### config.mk
export PLATFORM = ihp-sg13g2
export DESIGN_NAME = effect_chain_scheduler
export DESIGN_NICKNAME = d
export VERILOG_FILES = /design/src/rtl/effect_chain_scheduler.sv
export SDC_FILE = /design/constraint.sdc
export NUM_CORES = 1
export LEC_CHECK = 0
export ABC_AREA = 0
export BUFFER_PORTS_ARGS = -buffer_cell sg13g2_buf_4
export CAP_MARGIN = 20
export CORE_MARGIN = 20
export CORE_UTILIZATION = 50
export CTS_CLUSTER_SIZE = 8
export DETAILED_ROUTE_END_ITERATION = 10
export HOLD_SLACK_MARGIN = 0.06
export PLACE_DENSITY = 0.78
export SLEW_MARGIN = 20
export SYNTH_ARGS = -nofsm -noshare
export SYNTH_HDL_FRONTEND = slang
export SYNTH_SLANG_ARGS = --single-unit
### constraint.sdc
create_clock -name i_clk -period 1.8 [get_ports i_clk]
set_input_delay 0.09 -clock i_clk [delete_from_list [all_inputs] [get_ports i_clk]]
set_output_delay 0.09 -clock i_clk [all_outputs]
set_load 0.03 [all_outputs]
### src/rtl/effect_chain_scheduler.sv
// Effect chain scheduler: walks one audio sample through the enabled effect
// stages in ascending index order over a shared issue bus. A stage that does
// not answer within TIMEOUT cycles is skipped with its sample left unchanged,
// and a sticky flag records the timeout.
//
// state   | meaning
// --------+---------------------------------------------------------------
// S_IDLE  | ready for a sample; mask==0 samples pass straight through
// S_ISSUE | o_fx_valid high for the selected stage, wait counter cleared
// S_WAIT  | watching only the selected stage's response line, counting
module effect_chain_scheduler #(
    parameter int NUM_FX  = 4,
    parameter int DW      = 16,
    parameter int TIMEOUT = 255
) (
    input  logic                 i_clk,
    input  logic                 i_rst_n,
    input  logic                 i_valid,
    input  logic [DW-1:0]        i_data,
    output logic                 o_ready,
    input  logic [NUM_FX-1:0]    i_fx_mask,
    output logic                 o_fx_valid,
    output logic [NUM_FX-1:0]    o_fx_sel,
    output logic [DW-1:0]        o_fx_data,
    input  logic [NUM_FX-1:0]    i_fx_valid,
    input  logic [NUM_FX*DW-1:0] i_fx_data,
    output logic                 o_valid,
    output logic [DW-1:0]        o_data,
    input  logic                 i_clr,
    output logic [NUM_FX-1:0]    o_timeout,
    output logic                 o_overrun
);

    localparam int IW = (NUM_FX > 1) ? $clog2(NUM_FX) : 1;
    localparam int CW = $clog2(TIMEOUT + 1);

    typedef enum logic [1:0] {S_IDLE, S_ISSUE, S_WAIT} state_t;

    state_t              state_q, state_d;
    logic [IW-1:0]       idx_q, idx_d;
    logic [NUM_FX-1:0]   rem_q, rem_d;      // stages of the snapshot still to visit
    logic [CW-1:0]       cnt_q, cnt_d;
    logic [DW-1:0]       work_q, work_d;
    logic                ready_q, ready_d;
    logic                fx_valid_q, fx_valid_d;
    logic [NUM_FX-1:0]   fx_sel_q, fx_sel_d;
    logic [DW-1:0]       fx_data_q, fx_data_d;
    logic                valid_q, valid_d;
    logic [DW-1:0]       data_q, data_d;
    logic [NUM_FX-1:0]   timeout_q, timeout_d;
    logic                overrun_q, overrun_d;

    logic                resp_hit;
    logic [DW-1:0]       resp_data;
    logic [DW-1:0]       next_work;
    logic [IW-1:0]       next_idx;

    function automatic logic [IW-1:0] lowest_set(input logic [NUM_FX-1:0] m);
        lowest_set = '0;
        for (int k = NUM_FX - 1; k >= 0; k--) begin
            if (m[k]) lowest_set = IW'(k);
        end
    endfunction

    function automatic logic [NUM_FX-1:0] onehot(input logic [IW-1:0] i);
        onehot = '0;
        for (int k = 0; k < NUM_FX; k++) begin
            onehot[k] = (IW'(k) == i);
        end
    endfunction

    assign resp_hit  = i_fx_valid[idx_q];
    assign resp_data = i_fx_data[int'(idx_q)*DW +: DW];

    // Next-state and registered-output decode for the sequencing FSM.
    always_comb begin
        state_d    = state_q;
        idx_d      = idx_q;
        rem_d      = rem_q;
        cnt_d      = cnt_q;
        work_d     = work_q;
        fx_valid_d = 1'b0;
        fx_sel_d   = fx_sel_q;
        fx_data_d  = fx_data_q;
        valid_d    = 1'b0;
        data_d     = data_q;
        timeout_d  = timeout_q;
        overrun_d  = overrun_q;
        next_work  = work_q;
        next_idx   = lowest_set(rem_q);

        // Clear first so that a flag raised on the same edge survives.
        if (i_clr) begin
            timeout_d = '0;
            overrun_d = 1'b0;
        end

        case (state_q)
            S_IDLE: begin
                if (i_valid) begin
                    work_d = i_data;
                    if (i_fx_mask == '0) begin
                        valid_d = 1'b1;
                        data_d  = i_data;
                    end else begin
                        idx_d      = lowest_set(i_fx_mask);
                        rem_d      = i_fx_mask & ~onehot(idx_d);
                        state_d    = S_ISSUE;
                        fx_valid_d = 1'b1;
                        fx_sel_d   = onehot(idx_d);
                        fx_data_d  = i_data;
                    end
                end
            end
            S_ISSUE: begin
                if (i_valid) overrun_d = 1'b1;
                cnt_d   = '0;
                state_d = S_WAIT;
            end
            S_WAIT: begin
                if (i_valid) overrun_d = 1'b1;
                if (resp_hit || cnt_q == CW'(TIMEOUT - 1)) begin
                    if (resp_hit) next_work = resp_data;
                    else          timeout_d[idx_q] = 1'b1;
                    work_d = next_work;
                    if (rem_q != '0) begin
                        idx_d      = next_idx;
                        rem_d      = rem_q & ~onehot(next_idx);
                        state_d    = S_ISSUE;
                        fx_valid_d = 1'b1;
                        fx_sel_d   = onehot(next_idx);
                        fx_data_d  = next_work;
                    end else begin
                        state_d  = S_IDLE;
                        valid_d  = 1'b1;
                        data_d   = next_work;
                        fx_sel_d = '0;
                    end
                end else begin
                    cnt_d = cnt_q + 1'b1;
                end
            end
            default: begin
                state_d  = S_IDLE;
                fx_sel_d = '0;
            end
        endcase

        ready_d = (state_d == S_IDLE);
    end

    // State, datapath and output registers; reset drops any in-flight sample.
    always_ff @(posedge i_clk or negedge i_rst_n) begin
        if (!i_rst_n) begin
            state_q    <= S_IDLE;
            idx_q      <= '0;
            rem_q      <= '0;
            cnt_q      <= '0;
            work_q     <= '0;
            ready_q    <= 1'b1;
            fx_valid_q <= 1'b0;
            fx_sel_q   <= '0;
            fx_data_q  <= '0;
            valid_q    <= 1'b0;
            data_q     <= '0;
            timeout_q  <= '0;
            overrun_q  <= 1'b0;
        end else begin
            state_q    <= state_d;
            idx_q      <= idx_d;
            rem_q      <= rem_d;
            cnt_q      <= cnt_d;
            work_q     <= work_d;
            ready_q    <= ready_d;
            fx_valid_q <= fx_valid_d;
            fx_sel_q   <= fx_sel_d;
            fx_data_q  <= fx_data_d;
            valid_q    <= valid_d;
            data_q     <= data_d;
            timeout_q  <= timeout_d;
            overrun_q  <= overrun_d;
        end
    end

    assign o_ready    = ready_q;
    assign o_fx_valid = fx_valid_q;
    assign o_fx_sel   = fx_sel_q;
    assign o_fx_data  = fx_data_q;
    assign o_valid    = valid_q;
    assign o_data     = data_q;
    assign o_timeout  = timeout_q;
    assign o_overrun  = overrun_q;

endmodule

# After elaboration in Yosys (flattened, before gate mapping)
# Cells that the tools add are included.
classes:
  n_reduce_logical: 16
  add_sub_neg: 1
  n_bitwise: 6
  n_eq_ne: 16
  shift: 1
  n_lt_le_gt_ge: 2
  n_mux: 68
ops:
  columns: ["operator", "n"]
  rows:
  - ["$mux W16", 11]
  - ["$pmux W16 S2", 3]
  - ["$shiftx A64 B7 Y16", 1]
  - ["$mux W4", 12]
  - ["$mux W2", 18]
  - ["$pmux W8 S2", 1]
  - ["$mux W1", 14]
  - ["$ne A2 B2 Y1 const B", 7]
  - ["$pmux W4 S3", 1]
  - ["$reduce_and A5 Y1", 2]
  - ["$add A8 B1 Y8 const B", 1]
  - ["$and A4 B4 Y4", 2]
  - ["$eq A2 B2 Y1 const A", 4]
  - ["$eq A8 B8 Y1 const B", 1]
  - ["$logic_not A2 Y1", 4]
  - ["$mux W8", 1]
  - ["$not A4 Y4", 2]
  - ["$pmux W4 S2", 1]
  - ["$pmux W2 S3", 1]
  - ["$eq A1 B2 Y1 const A", 2]
  - ["$logic_not A4 Y1", 1]
  - ["$or A4 B4 Y4", 1]
  - ["$pmux W1 S2", 2]
  - ["$pmux W2 S2", 1]
  - ["15 further kinds", 16]
word_totals:
  register_bits: 76
  word_cells: 123

# Logic depth before layout (Yosys ltp)
# Gate-level depths: netlist of run 1.
logic_depth:
  word_depth: 13
  ltp_mapped: 9

# Least setup slack after synthesis of run 1
# Ideal clock, no wire load.
synth_path:
  path_type: "flip-flop to flip-flop"
  from: "register cnt_q[2]"
  to: "register data_q[10], in the netlist o_data[10]"
  path_buffers: 3
  setup_ns: 0.122
  required_time_ns: 1.678
  path_stages_with_launch: 9
  slack_ns: 0.519
  period_less_slack_ns: 1.281
  arrival_time_ns: 1.159
  cell_sequence: "dfrbpq_1 nand3_1 or3_1 buf_4 a21o_2 o21ai_1 buf_8 buf_16 mux2_1"
synth_between:
  elab_chain_len: 4
synth_lines:
  columns: ["item", "line_no", "rtl"]
  rows:
  - ["start, declared", "42", "logic [CW-1:0] cnt_q, cnt_d;"]
  - ["start signal, assigned", "172", "cnt_q <= cnt_d;"]
  - ["$eq A8 B8 Y1", "122", "if (resp_hit || cnt_q == CW'(TIMEOUT - 1)) begin"]
  - ["$logic_or A1 B1 Y1", "122", null]
  - ["$ne A2 B2 Y1 (no line)", null, null]
  - ["$reduce_and A5 Y1 (no line)", null, null]
  - ["end signal, assigned", "179", "data_q <= data_d;"]
  - ["end, declared", "49", "logic [DW-1:0] data_q, data_d;"]
# No other way between the ends.
# A chain may end at the register's enable or synchronous reset.

# Final worst setup path of run 1
layout_path:
  from: "register idx_q[0]"
  to: "register work_q[11]"
layout_between:
  elab_chain_len: 5
layout_lines:
  columns: ["item", "line_no", "rtl"]
  rows:
  - ["start, declared", "40", "logic [IW-1:0] idx_q, idx_d;"]
  - ["start signal, assigned", "170", "idx_q <= idx_d;"]
  - ["parallel branches: the longest is 5 deep, another holds $shiftx A64 B7 Y16", null, null]
  - ["end signal, assigned", "173", "work_q <= work_d;"]
  - ["end, declared", "43", "logic [DW-1:0] work_q, work_d;"]
# Parallel ways; which one is timed is not known. The select of a mux whose other input is x is not followed.

==> results of run 1 <==
==> power by group through the flow <==
| stage | Sequential, W | Clock (W) | Combinational [W] |
|---|---|---|---|
| after floorplan | 0.00376 | 0 | 0.00196 |
| after global placement | 0.00349 | 0 | 0.00305 |
| after detailed placement | 0.00351 | 0 | 0.00311 |
| after CTS | 0.00349 | 0.00113 | 0.00314 |
| after global routing | 0.00354 | 0.00119 | 0.00333 |
| final | 0.00348 | 0.00112 | 0.00312 |
==> per-stage QoR <==
step	utilization (%)	instance area [sq um]
detailed placement	64.9	9270
CTS	68.9	9840
global placement	64.9	9270
global route	68.9	9840
finish	68.9	9840
floorplan	-	7480
==> cell families (layout without fill, tap and decap cells) <==
logic type      Yosys count  in the layout  synth area share [%]
flops                    74             74                  48.5
buf+inv                  49            225                  7.89
xor+xnor                  2              2                 0.388
simple gates            101            101                  11.9
compound gates           70             70                  8.83
mux                      73             73                  22.5
==> placed cells by master, fill, tap and decap left out, types with 3 or more instances in the layout <==
cell / count
nand2_1: 35
a21o_1: 3
a21oi_1: 23
and2_1: 20
dfrbpq_1: 74
mux2_1: 55
buf_8: 17
nand3b_1: 6
buf_2: 8
dlygate4sd3_1: 9
nor2_1: 9
o21ai_1: 38
nand3_1: 10
buf_1: 32
a22oi_1: 5
inv_1: 23
nor2b_1: 6
buf_4: 136
nand2b_1: 8
mux4_1: 18
==> state kept, by name, indices dropped and copies added, names as in the netlist <==
name        count
idx_q           2
o_valid         1
o_data         16
cnt_q           8
o_fx_data      16
o_fx_sel        4
o_overrun       1
work_q         16
rem_q           3
state_q         1
o_timeout       4
o_fx_valid      1
o_ready         1
==> worst max-delay path, cell delays in order (launching register included) <==
cell	delay, ns
dfrbpq_1	0.23
buf_1	0.26
buf_1	0.30
mux4_1	0.29
and2_1	0.08
a21oi_1	0.06
o21ai_1	0.11
mux2_1	0.14
==> cell type report <==
class | count | area (sq um)
repair buffers | 185 | 2430
flip-flops and latches | 74 | 3630
multi-input cells | 246 | 3260
fillers | 638 | 4450
clock buffers | 17 | 392
inverters | 17 | 92.5
clock inverters | 6 | 32.7
==> per-layer routing <==
layer / up-vias / track usage (%) / wire length [um]
Metal5: - / 0 / 0
Metal4: 0 / 0 / 366
Metal3: 70 / 12.7 / 6800
Metal2: 1540 / 23.2 / 9660
Metal1: 1731 / - / -
==> worst paths after layout <==
check	cells after the start	startpoint	slack [ns]	endpoint
worst min register to register	2	o_timeout[2]	0.29	o_timeout[2]
worst max register to register	7	idx_q[0]	0.19	work_q[11]
min in group asynchronous	2	i_rst_n	0.33	o_fx_sel[0]
worst max-delay path	7	idx_q[0]	0.19	work_q[11]
worst min-delay path	4	i_data[14]	0.08	o_data[14]
max in group asynchronous	5	i_rst_n	0.93	o_fx_data[8]
==> impl_metrics.csv, run 1 <==
group,metric,value,unit
place,placed_cells,513,
timing,min_period_over_period,89.4,%
route,vias,3341,
global_route,grt_use_total,8.67,%
timing,tightest_slew,0.327,ns
die,io_pins,136,
power_and_ir_drop,leakage,365,nW
timing,setup_slack,0.192,ns
synth,synthTopCellsByCount,"dfrbpq_1 (74), mux2_1 (55), o21ai_1 (38), nand2_1 (35), a21oi_1 (23)",
power_and_ir_drop,p_seq_share,45.1,%
timing,clock.fmax,0.622,GHz
synth,yosys-top-cells-area,"dfrbpq_1 (48%), mux2_1 (13%), mux4_1 (9.2%)",
power_and_ir_drop,finalPower,0.00772,W
critical_path,crit_fanout,8,
clocking,cts_sinks,74,
timing,relSlewSlack,87.0,%
power_and_ir_drop,sw_frac_of_total,28.7,%
power_and_ir_drop,peakVddDrop,12100,uV
power_and_ir_drop,clock_power_share,14.5,%
power_and_ir_drop,power.internal,0.00550,W
synth,avgSynthCellArea,20.3,sq um
synth,yosys.cell_count.top_type,"dfrbpq_1",
synth,ys_seq_elements,74,
power_and_ir_drop,p_per_area,785,nW/um^2
place,gp_congestion,0.552,
timing,period_minus_slack,1.61,ns
clocking,cts_tree,"built",
route,first_iter_violations,207,
route,routedWlPerCell,30.9,um
die,rows,31,
synth,synthCells,369,
synth,synthDistinctLibCells,28,
timing,fanout_violations,1,
synth,yosysTopAreaCellShare,48.5,%
timing,slew_viol_final,0,
route,avgViaCountPerCell,6.13,
clocking,cts_buffers,17,
die,die_x,162,um
finish,antenna_cells,0,
finish,syn2layout_area_growth,31.6,%
die,initial_core_util,52.3,%
global_route,grt_overflow,0,
place,hpwl,14100,um
timing,rsz0062_at_grt,"false",
critical_path,crit_type,"register to register",
synth,yosys_warnings,1,
global_route,grt_max_degree,17,
timing,hold_ws,0.0795,ns
place,pre_cts_slack,0.193,ns
timing,setup_tns,0,ns
power_and_ir_drop,power.share.combinational,40.4,%
job,maxCapViolCount,0,
synth,synthFlopType,"dfrbpq_1",
synth,yosysSeqAreaShare,48.5,%
clocking,cts_resized,0,
finish,nets,633,
synth,synth_top_cell_by_area,"dfrbpq_1",
run_status,outcome,"finished, violations left",
clocking,cts_setup_buffers,0,
critical_path,arrival,1.83,ns
finish,fin_cells,545,
global_route,grt_pass1_vias,3541,
run_status,violations,"max-fanout violations",
die,design.core.area,14300,sq um
die,die_h,162,um
clocking,clkTransAtPathRegs,0.03,ns
clocking,root_buffer,"buf_4",
synth,syn_area,7480,sq um
route,postRouteAntennaNets,0,
die,num_tap_cells,0,
route,first_pass_iters,4,
hold_path,hold_class,"primary input to register",
timing,finalSetupViolations,0,
power_and_ir_drop,switchingPower,0.00222,W
global_route,antenna_found_initial,0,
route,drc_errors,0,
timing,finalClockSkew,0.00958,ns
critical_path,critPathCaptureType,"register",
synth,syn_nets,461,
die,dieArea,26300,sq um
clocking,cts-htree-levels,4,
finish,drive_gt1_share,30.1,%
timing,hold_viol_final,0,
global_route,grt_first_pass_wirelength,25400,um
clocking,clk_latency,0.34,ns
place,io_buffer_count,135,
clocking,holdBufCountCts,9,
clocking,max-clock-path-buffers,2,
route,drt_wl_total,16800,um
critical_path,setup.worst_path.start_class,"register",
critical_path,cp.required,2.02,ns
No activity file was read; power rests on OpenSTA's default activity.
==> run 2, diff against run 1 <==
--- a/config.mk
+++ b/config.mk
@@ -9,11 +9,11 @@
 export BUFFER_PORTS_ARGS = -buffer_cell sg13g2_buf_4
 export CAP_MARGIN = 20
 export CORE_MARGIN = 20
-export CORE_UTILIZATION = 50
+export CORE_UTILIZATION = 53
 export CTS_CLUSTER_SIZE = 8
 export DETAILED_ROUTE_END_ITERATION = 10
 export HOLD_SLACK_MARGIN = 0.06
-export PLACE_DENSITY = 0.78
+export PLACE_DENSITY = 0.82
 export SLEW_MARGIN = 20
 export SYNTH_ARGS = -nofsm -noshare
 export SYNTH_HDL_FRONTEND = slang
==> run 2 against run 1 <==
Effect of this change:
- the run still ends with max-fanout violations unresolved
- critical endpoint is now o_fx_data[7]
- largest power group unchanged
- clock-buffer cell count unchanged
- design area about the same
- first-iteration DRC count is 38% higher
- register-to-register slack is essentially flat
==> impl_metrics.csv, run 2 (synthesized netlist as in run 1, its figures left out) <==
group,metric,value,unit
clocking,root_buffer,"buf_4",
timing,min_period_over_period,89.4,%
global_route,grt_use_total,9.32,%
die,num_tap_cells,0,
clocking,clk_latency,0.33,ns
clocking,cts_tree,"built",
clocking,cts_sinks,74,
die,die_h,159,um
route,drc_errors,0,
global_route,grt_pass1_vias,3546,
timing,setup_tns,0,ns
route,vias,3336,
run_status,violations,"max-fanout violations",
place,gp_congestion,0.597,
die,design.core.area,13400,sq um
timing,fanout_violations,1,
power_and_ir_drop,p_per_area,785,nW/um^2
timing,tightest_slew,0.457,ns
die,die_x,159,um
hold_path,hold_class,"primary input to register",
critical_path,critPathCaptureType,"register",
route,first_iter_violations,286,
die,io_pins,136,
run_status,outcome,"finished, violations left",
clocking,cts-htree-levels,4,
route,routedWlPerCell,31.6,um
critical_path,crit_type,"register to register",
route,first_pass_iters,4,
global_route,antenna_found_initial,0,
route,postRouteAntennaNets,0,
timing,finalSetupViolations,0,
clocking,max-clock-path-buffers,2,
finish,final_common_cell,"buf_4",
critical_path,arrival,1.82,ns
timing,clock.fmax,0.621,GHz
global_route,grt_first_pass_wirelength,26300,um
finish,syn2layout_area_growth,31.5,%
power_and_ir_drop,leakage,316,nW
finish,fin_util,73.1,%
clocking,clkTransAtPathRegs,0.03,ns
critical_path,cp.required,2.01,ns
timing,finalClockSkew,0.00484,ns
critical_path,setup.worst_path.start_class,"register",
critical_path,crit_fanout,8,
finish,final_cell_mix,"buf_4 (136), dfrbpq_1 (74), mux2_1 (55)",
die,initial_core_util,55.6,%
route,avgViaCountPerCell,6.12,
place,hpwl,13900,um
finish,nets,633,
job,maxCapViolCount,0,
timing,period_minus_slack,1.61,ns
finish,drive_gt1_share,29.7,%
place,io_buffer_count,135,
timing,relSlewSlack,81.8,%
global_route,grt_max_degree,17,
timing,rsz0062_at_grt,"false",
die,rows,30,
timing,slew_viol_final,0,
die,dieArea,25200,sq um
clocking,cts_setup_buffers,0,
global_route,grt_overflow,0,
power_and_ir_drop,peakVddDrop,13200,uV
timing,hold_viol_final,0,
route,drt_wl_total,17200,um
clocking,cts_buffers,17,
finish,antenna_cells,0,
## run 2: cell count changes in the layout (fill, tap and decap cells not counted)
| cell | before | now |
|---|---|---|
| buf_1 | 32 | 36 |
| buf_2 | 8 | 5 |
| buf_8 | 17 | 18 |
| dlygate4sd3_1 | 9 | 7 |
## run 2: path summary, 6_finish.rpt
| check | startpoint | end | slack, ns | depth (start not counted) |
|---|---|---|---|---|
| worst max-delay path | idx_q[0] | o_fx_data[7] | 0.19 | 7 |
| worst min-delay path | i_data[11] | o_data[11] | 0.09 | 4 |
| worst max register to register | idx_q[0] | o_fx_data[7] | 0.19 | 7 |
| worst min register to register | o_timeout[1] | o_timeout[1] | 0.30 | 2 |
| max in group asynchronous | i_rst_n | o_valid | 0.90 | 5 |
| min in group asynchronous | i_rst_n | o_fx_sel[0] | 0.35 | 2 |
## run 2: worst max-delay path: stages, from the launching register on
cell and delay (ns):
dfrbpq_1 0.20, buf_1 0.25, buf_1 0.30, mux4_1 0.30, and2_1 0.08, a21oi_1 0.06, o21ai_1 0.14, mux2_1 0.16
## run 2: through the flow
| stage | hold slack, ns | worst slack [ns] | power, W | std cells | instance area (sq um) |
|---|---|---|---|---|---|
| floorplan | 0.171 | 0.519 | 0.00572 | 369 | 7480 |
| global placement | 0.260 | 0.217 | 0.00651 | 515 | 9290 |
| detailed placement | 0.278 | 0.204 | 0.00661 | 515 | 9290 |
| CTS | 0.0677 | 0.199 | 0.00775 | 545 | 9830 |
| global route | 0.0789 | 0.109 | 0.00808 | 545 | 9830 |
| finish | 0.0898 | 0.190 | 0.00772 | 545 | 9830 |
## run 2: cell type report
type / instances / area [sq um]
Sequential cell: 74 / 3630
Fill cell: 571 / 3610
Multi-Input combinational cell: 246 / 3260
Timing Repair Buffer: 185 / 2430
Clock buffer: 17 / 392
Inverter: 17 / 92.5
Clock inverter: 6 / 32.7
## run 2: metal layers
layer	part of all wire, %	GRT usage, %	wire length [um]	vias to the layer above
Metal5	0.064	0	11	-
Metal4	2.9	0.179	505	3
Metal3	40	13.2	6850	72
Metal2	57	25.5	9840	1539
Metal1	-	-	-	1722
## run 2: power breakdown
part           internal, W  switching (W)  total (W)
registers          0.00319       0.000281    0.00347
logic              0.00162        0.00152    0.00315
clock network     0.000678       0.000428    0.00111
## run 2: what timing repair did
| action | 4_1_cts | 5_1_grt |
|---|---|---|
| resized for setup | 0 | 0 |
| setup endpoints to repair | 0 | 0 |
| hold buffers | 7 | 0 |
| endpoints found under the hold margin | 13 | 0 |
==> run 3, diff against run 2 <==
--- a/config.mk
+++ b/config.mk
@@ -13,7 +13,7 @@
 export CTS_CLUSTER_SIZE = 8
 export DETAILED_ROUTE_END_ITERATION = 10
 export HOLD_SLACK_MARGIN = 0.06
-export PLACE_DENSITY = 0.82
+export PLACE_DENSITY = 0.9
 export SLEW_MARGIN = 20
 export SYNTH_ARGS = -nofsm -noshare
 export SYNTH_HDL_FRONTEND = slang
==> run 3 against run 2 <==
Effect of this change:
- the run still ends with max-fanout violations unresolved
- fmax is 2.0% lower
- critical path type unchanged
- clock power hardly changed
- design area increased by 0.63%
- wire length increased by 4.8%
- largest cell class unchanged
- clock-buffer cell count stayed put
- sequential share of layout area down 0.23 points
==> impl_metrics.csv, run 3 (synthesized netlist as in run 1, its figures left out) <==
group,metric,value,unit
critical_path,crit_chain,"nand3_1, or3_1, a21o_2, o21ai_1, buf_2, buf_8, mux2_1",
critical_path,crit_fanout,8,
global_route,grt_overflow,0,
hold_path,worstHoldStart,"i_data[8]",
clocking,cts_tree,"built",
finish,fill_cells,540,
route,drc_errors,0,
timing,tightest_slew,0.334,ns
power_and_ir_drop,sw_frac_of_total,29.5,%
finish,syn2layout_area_growth,32.3,%
finish,final_cell_mix,"buf_4 (136), dfrbpq_1 (74), mux2_1 (55)",
critical_path,rr_worst_depth,7,
power_and_ir_drop,switchingPower,0.00230,W
route,first_iter_violations,225,
die,num_tap_cells,0,
power_and_ir_drop,p_seq_share,45.0,%
hold_path,hold_class,"primary input to register",
die,rows,30,
critical_path,worst-path-stages,7,
critical_path,cp_slowest_cell,"or3_1",
clocking,cts_sinks,74,
route,drt_wl_total,18000,um
run_status,outcome,"finished, violations left",
critical_path,reg2reg_setup_slack,0.16,ns
global_route,grt_first_pass_wirelength,27600,um
power_and_ir_drop,p_per_area,788,nW/um^2
global_route,antenna_found_initial,0,
clocking,clkTransAtPathRegs,0.03,ns
critical_path,cpLargestDelayFamily,"compound AO/OA/AOI/OAI gates",
critical_path,crit_type,"register to register",
timing,setup_tns,0,ns
power_and_ir_drop,clock_power_share,14.7,%
critical_path,critPathBufInv,2,
clocking,cts_setup_buffers,0,
global_route,grt_pass1_vias,3646,
finish,final_common_cell,"buf_4",
die,dieArea,25200,sq um
route,postRouteAntennaNets,0,
power_and_ir_drop,leakage,318,nW
global_route,grt_use_total,9.87,%
clocking,root_buffer,"buf_4",
finish,antenna_cells,0,
route,avgViaCountPerCell,6.53,
die,die_h,159,um
critical_path,r2r-end,"o_fx_data[2]",
job,maxCapViolCount,0,
power_and_ir_drop,power.share.combinational,40.3,%
hold_path,hold_end,"o_data[8]",
critical_path,cp.required,2.02,ns
critical_path,arrival,1.86,ns
global_route,grt_max_degree,17,
timing,clock.fmax,0.608,GHz
route,first_pass_iters,4,
die,design.core.area,13400,sq um
place,io_buffer_count,135,
route,routedWlPerCell,32.8,um
timing,period_minus_slack,1.64,ns
timing,hold_viol_final,0,
timing,relSlewSlack,86.7,%
place,gp_congestion,0.547,
power_and_ir_drop,peakVddDrop,13300,uV
clocking,cts_buffers,17,
timing,rsz0062_at_grt,"false",
run_status,violations,"max-fanout violations",
die,die_x,159,um
timing,hold_ws,0.0776,ns
timing,finalClockSkew,0.00402,ns
clocking,max-clock-path-buffers,2,
finish,drive_gt1_share,28.9,%
die,initial_core_util,55.6,%
critical_path,slowest_delay,0.24,ns
hold_path,holdPathStages,4,
timing,fanout_violations,1,
clocking,cts_resized,0,
critical_path,setup.worst_path.start_class,"register",
route,vias,3591,
place,hpwl,14300,um
clocking,clk_latency,0.34,ns
timing,slew_viol_final,0,
clocking,cts-htree-levels,4,
timing,finalSetupViolations,0,
finish,nets,638,
power_and_ir_drop,power.internal,0.00550,W
critical_path,critPathCaptureType,"register",
critical_path,r2r-start,"cnt_q[3]",
die,io_pins,136,
timing,min_period_over_period,91.3,%
## run 3: timing repair
| action | 4_1_cts | 5_1_grt |
|---|---|---|
| hold endpoints to repair | 17 | 0 |
| hold buffers | 12 | 0 |
| setup endpoints to repair | 0 | 0 |
## run 3: layout make-up
cell class                      count  area (sq um)  area share (%)
Inverter                           17          92.5           0.935
Timing Repair Buffer              190          2490            25.2
Clock inverter                      6          32.7           0.330
Clock buffer                       17           392            3.96
Multi-Input combinational cell    246          3260            33.0
Sequential cell                    74          3630            36.6
## run 3: through the flow
stage / instances / cell area [sq um] / total power, W / util [%] / worst slack [ns]
after detailed placement: 515 / 9270 / 0.00660 / 69.0 / 0.221
after global routing: 550 / 9890 / 0.00813 / 73.6 / 0.101
after CTS: 550 / 9890 / 0.00779 / 73.6 / 0.181
after global placement: 515 / 9270 / 0.00649 / 69.0 / 0.284
after floorplan: 369 / 7480 / 0.00572 / - / 0.519
final: 550 / 9890 / 0.00779 / 73.6 / 0.156
## run 3: tightest hold or removal path: stages
cell and delay [ns]:
buf_4 0.06, nand2_1 0.03, o21ai_1 0.08, mux2_1 0.12
## run 3: worst max-delay path by stage
stage	startpoint	to	slack, ns
floorplan	cnt_q[2]	o_data[10]	0.52
global placement	idx_q[0]	o_data[7]	0.28
detailed placement	idx_q[0]	o_fx_data[7]	0.22
CTS	cnt_q[3]	o_fx_data[2]	0.18
global route	cnt_q[0]	o_fx_data[2]	0.10
finish	cnt_q[3]	o_fx_data[2]	0.16
## run 3: power by group through the flow
stage                     clock network (W)  logic, W  registers (W)
after global routing                0.00122   0.00336        0.00356
after global placement                    0   0.00300        0.00349
final                               0.00114   0.00314        0.00351
after floorplan                           0   0.00196        0.00376
after detailed placement                  0   0.00309        0.00351
after CTS                           0.00115   0.00313        0.00350
## run 3: routing by layer
layer / vias to the layer above / wire [um] / share of wire [%] / GRT usage [%]
Metal1: 1733 / - / - / -
Metal2: 1699 / 10400 / 58 / 28.4
Metal3: 155 / 6740 / 37 / 12.8
Metal4: 4 / 842 / 4.7 / 0.250
Metal5: - / 24 / 0.13 / 0
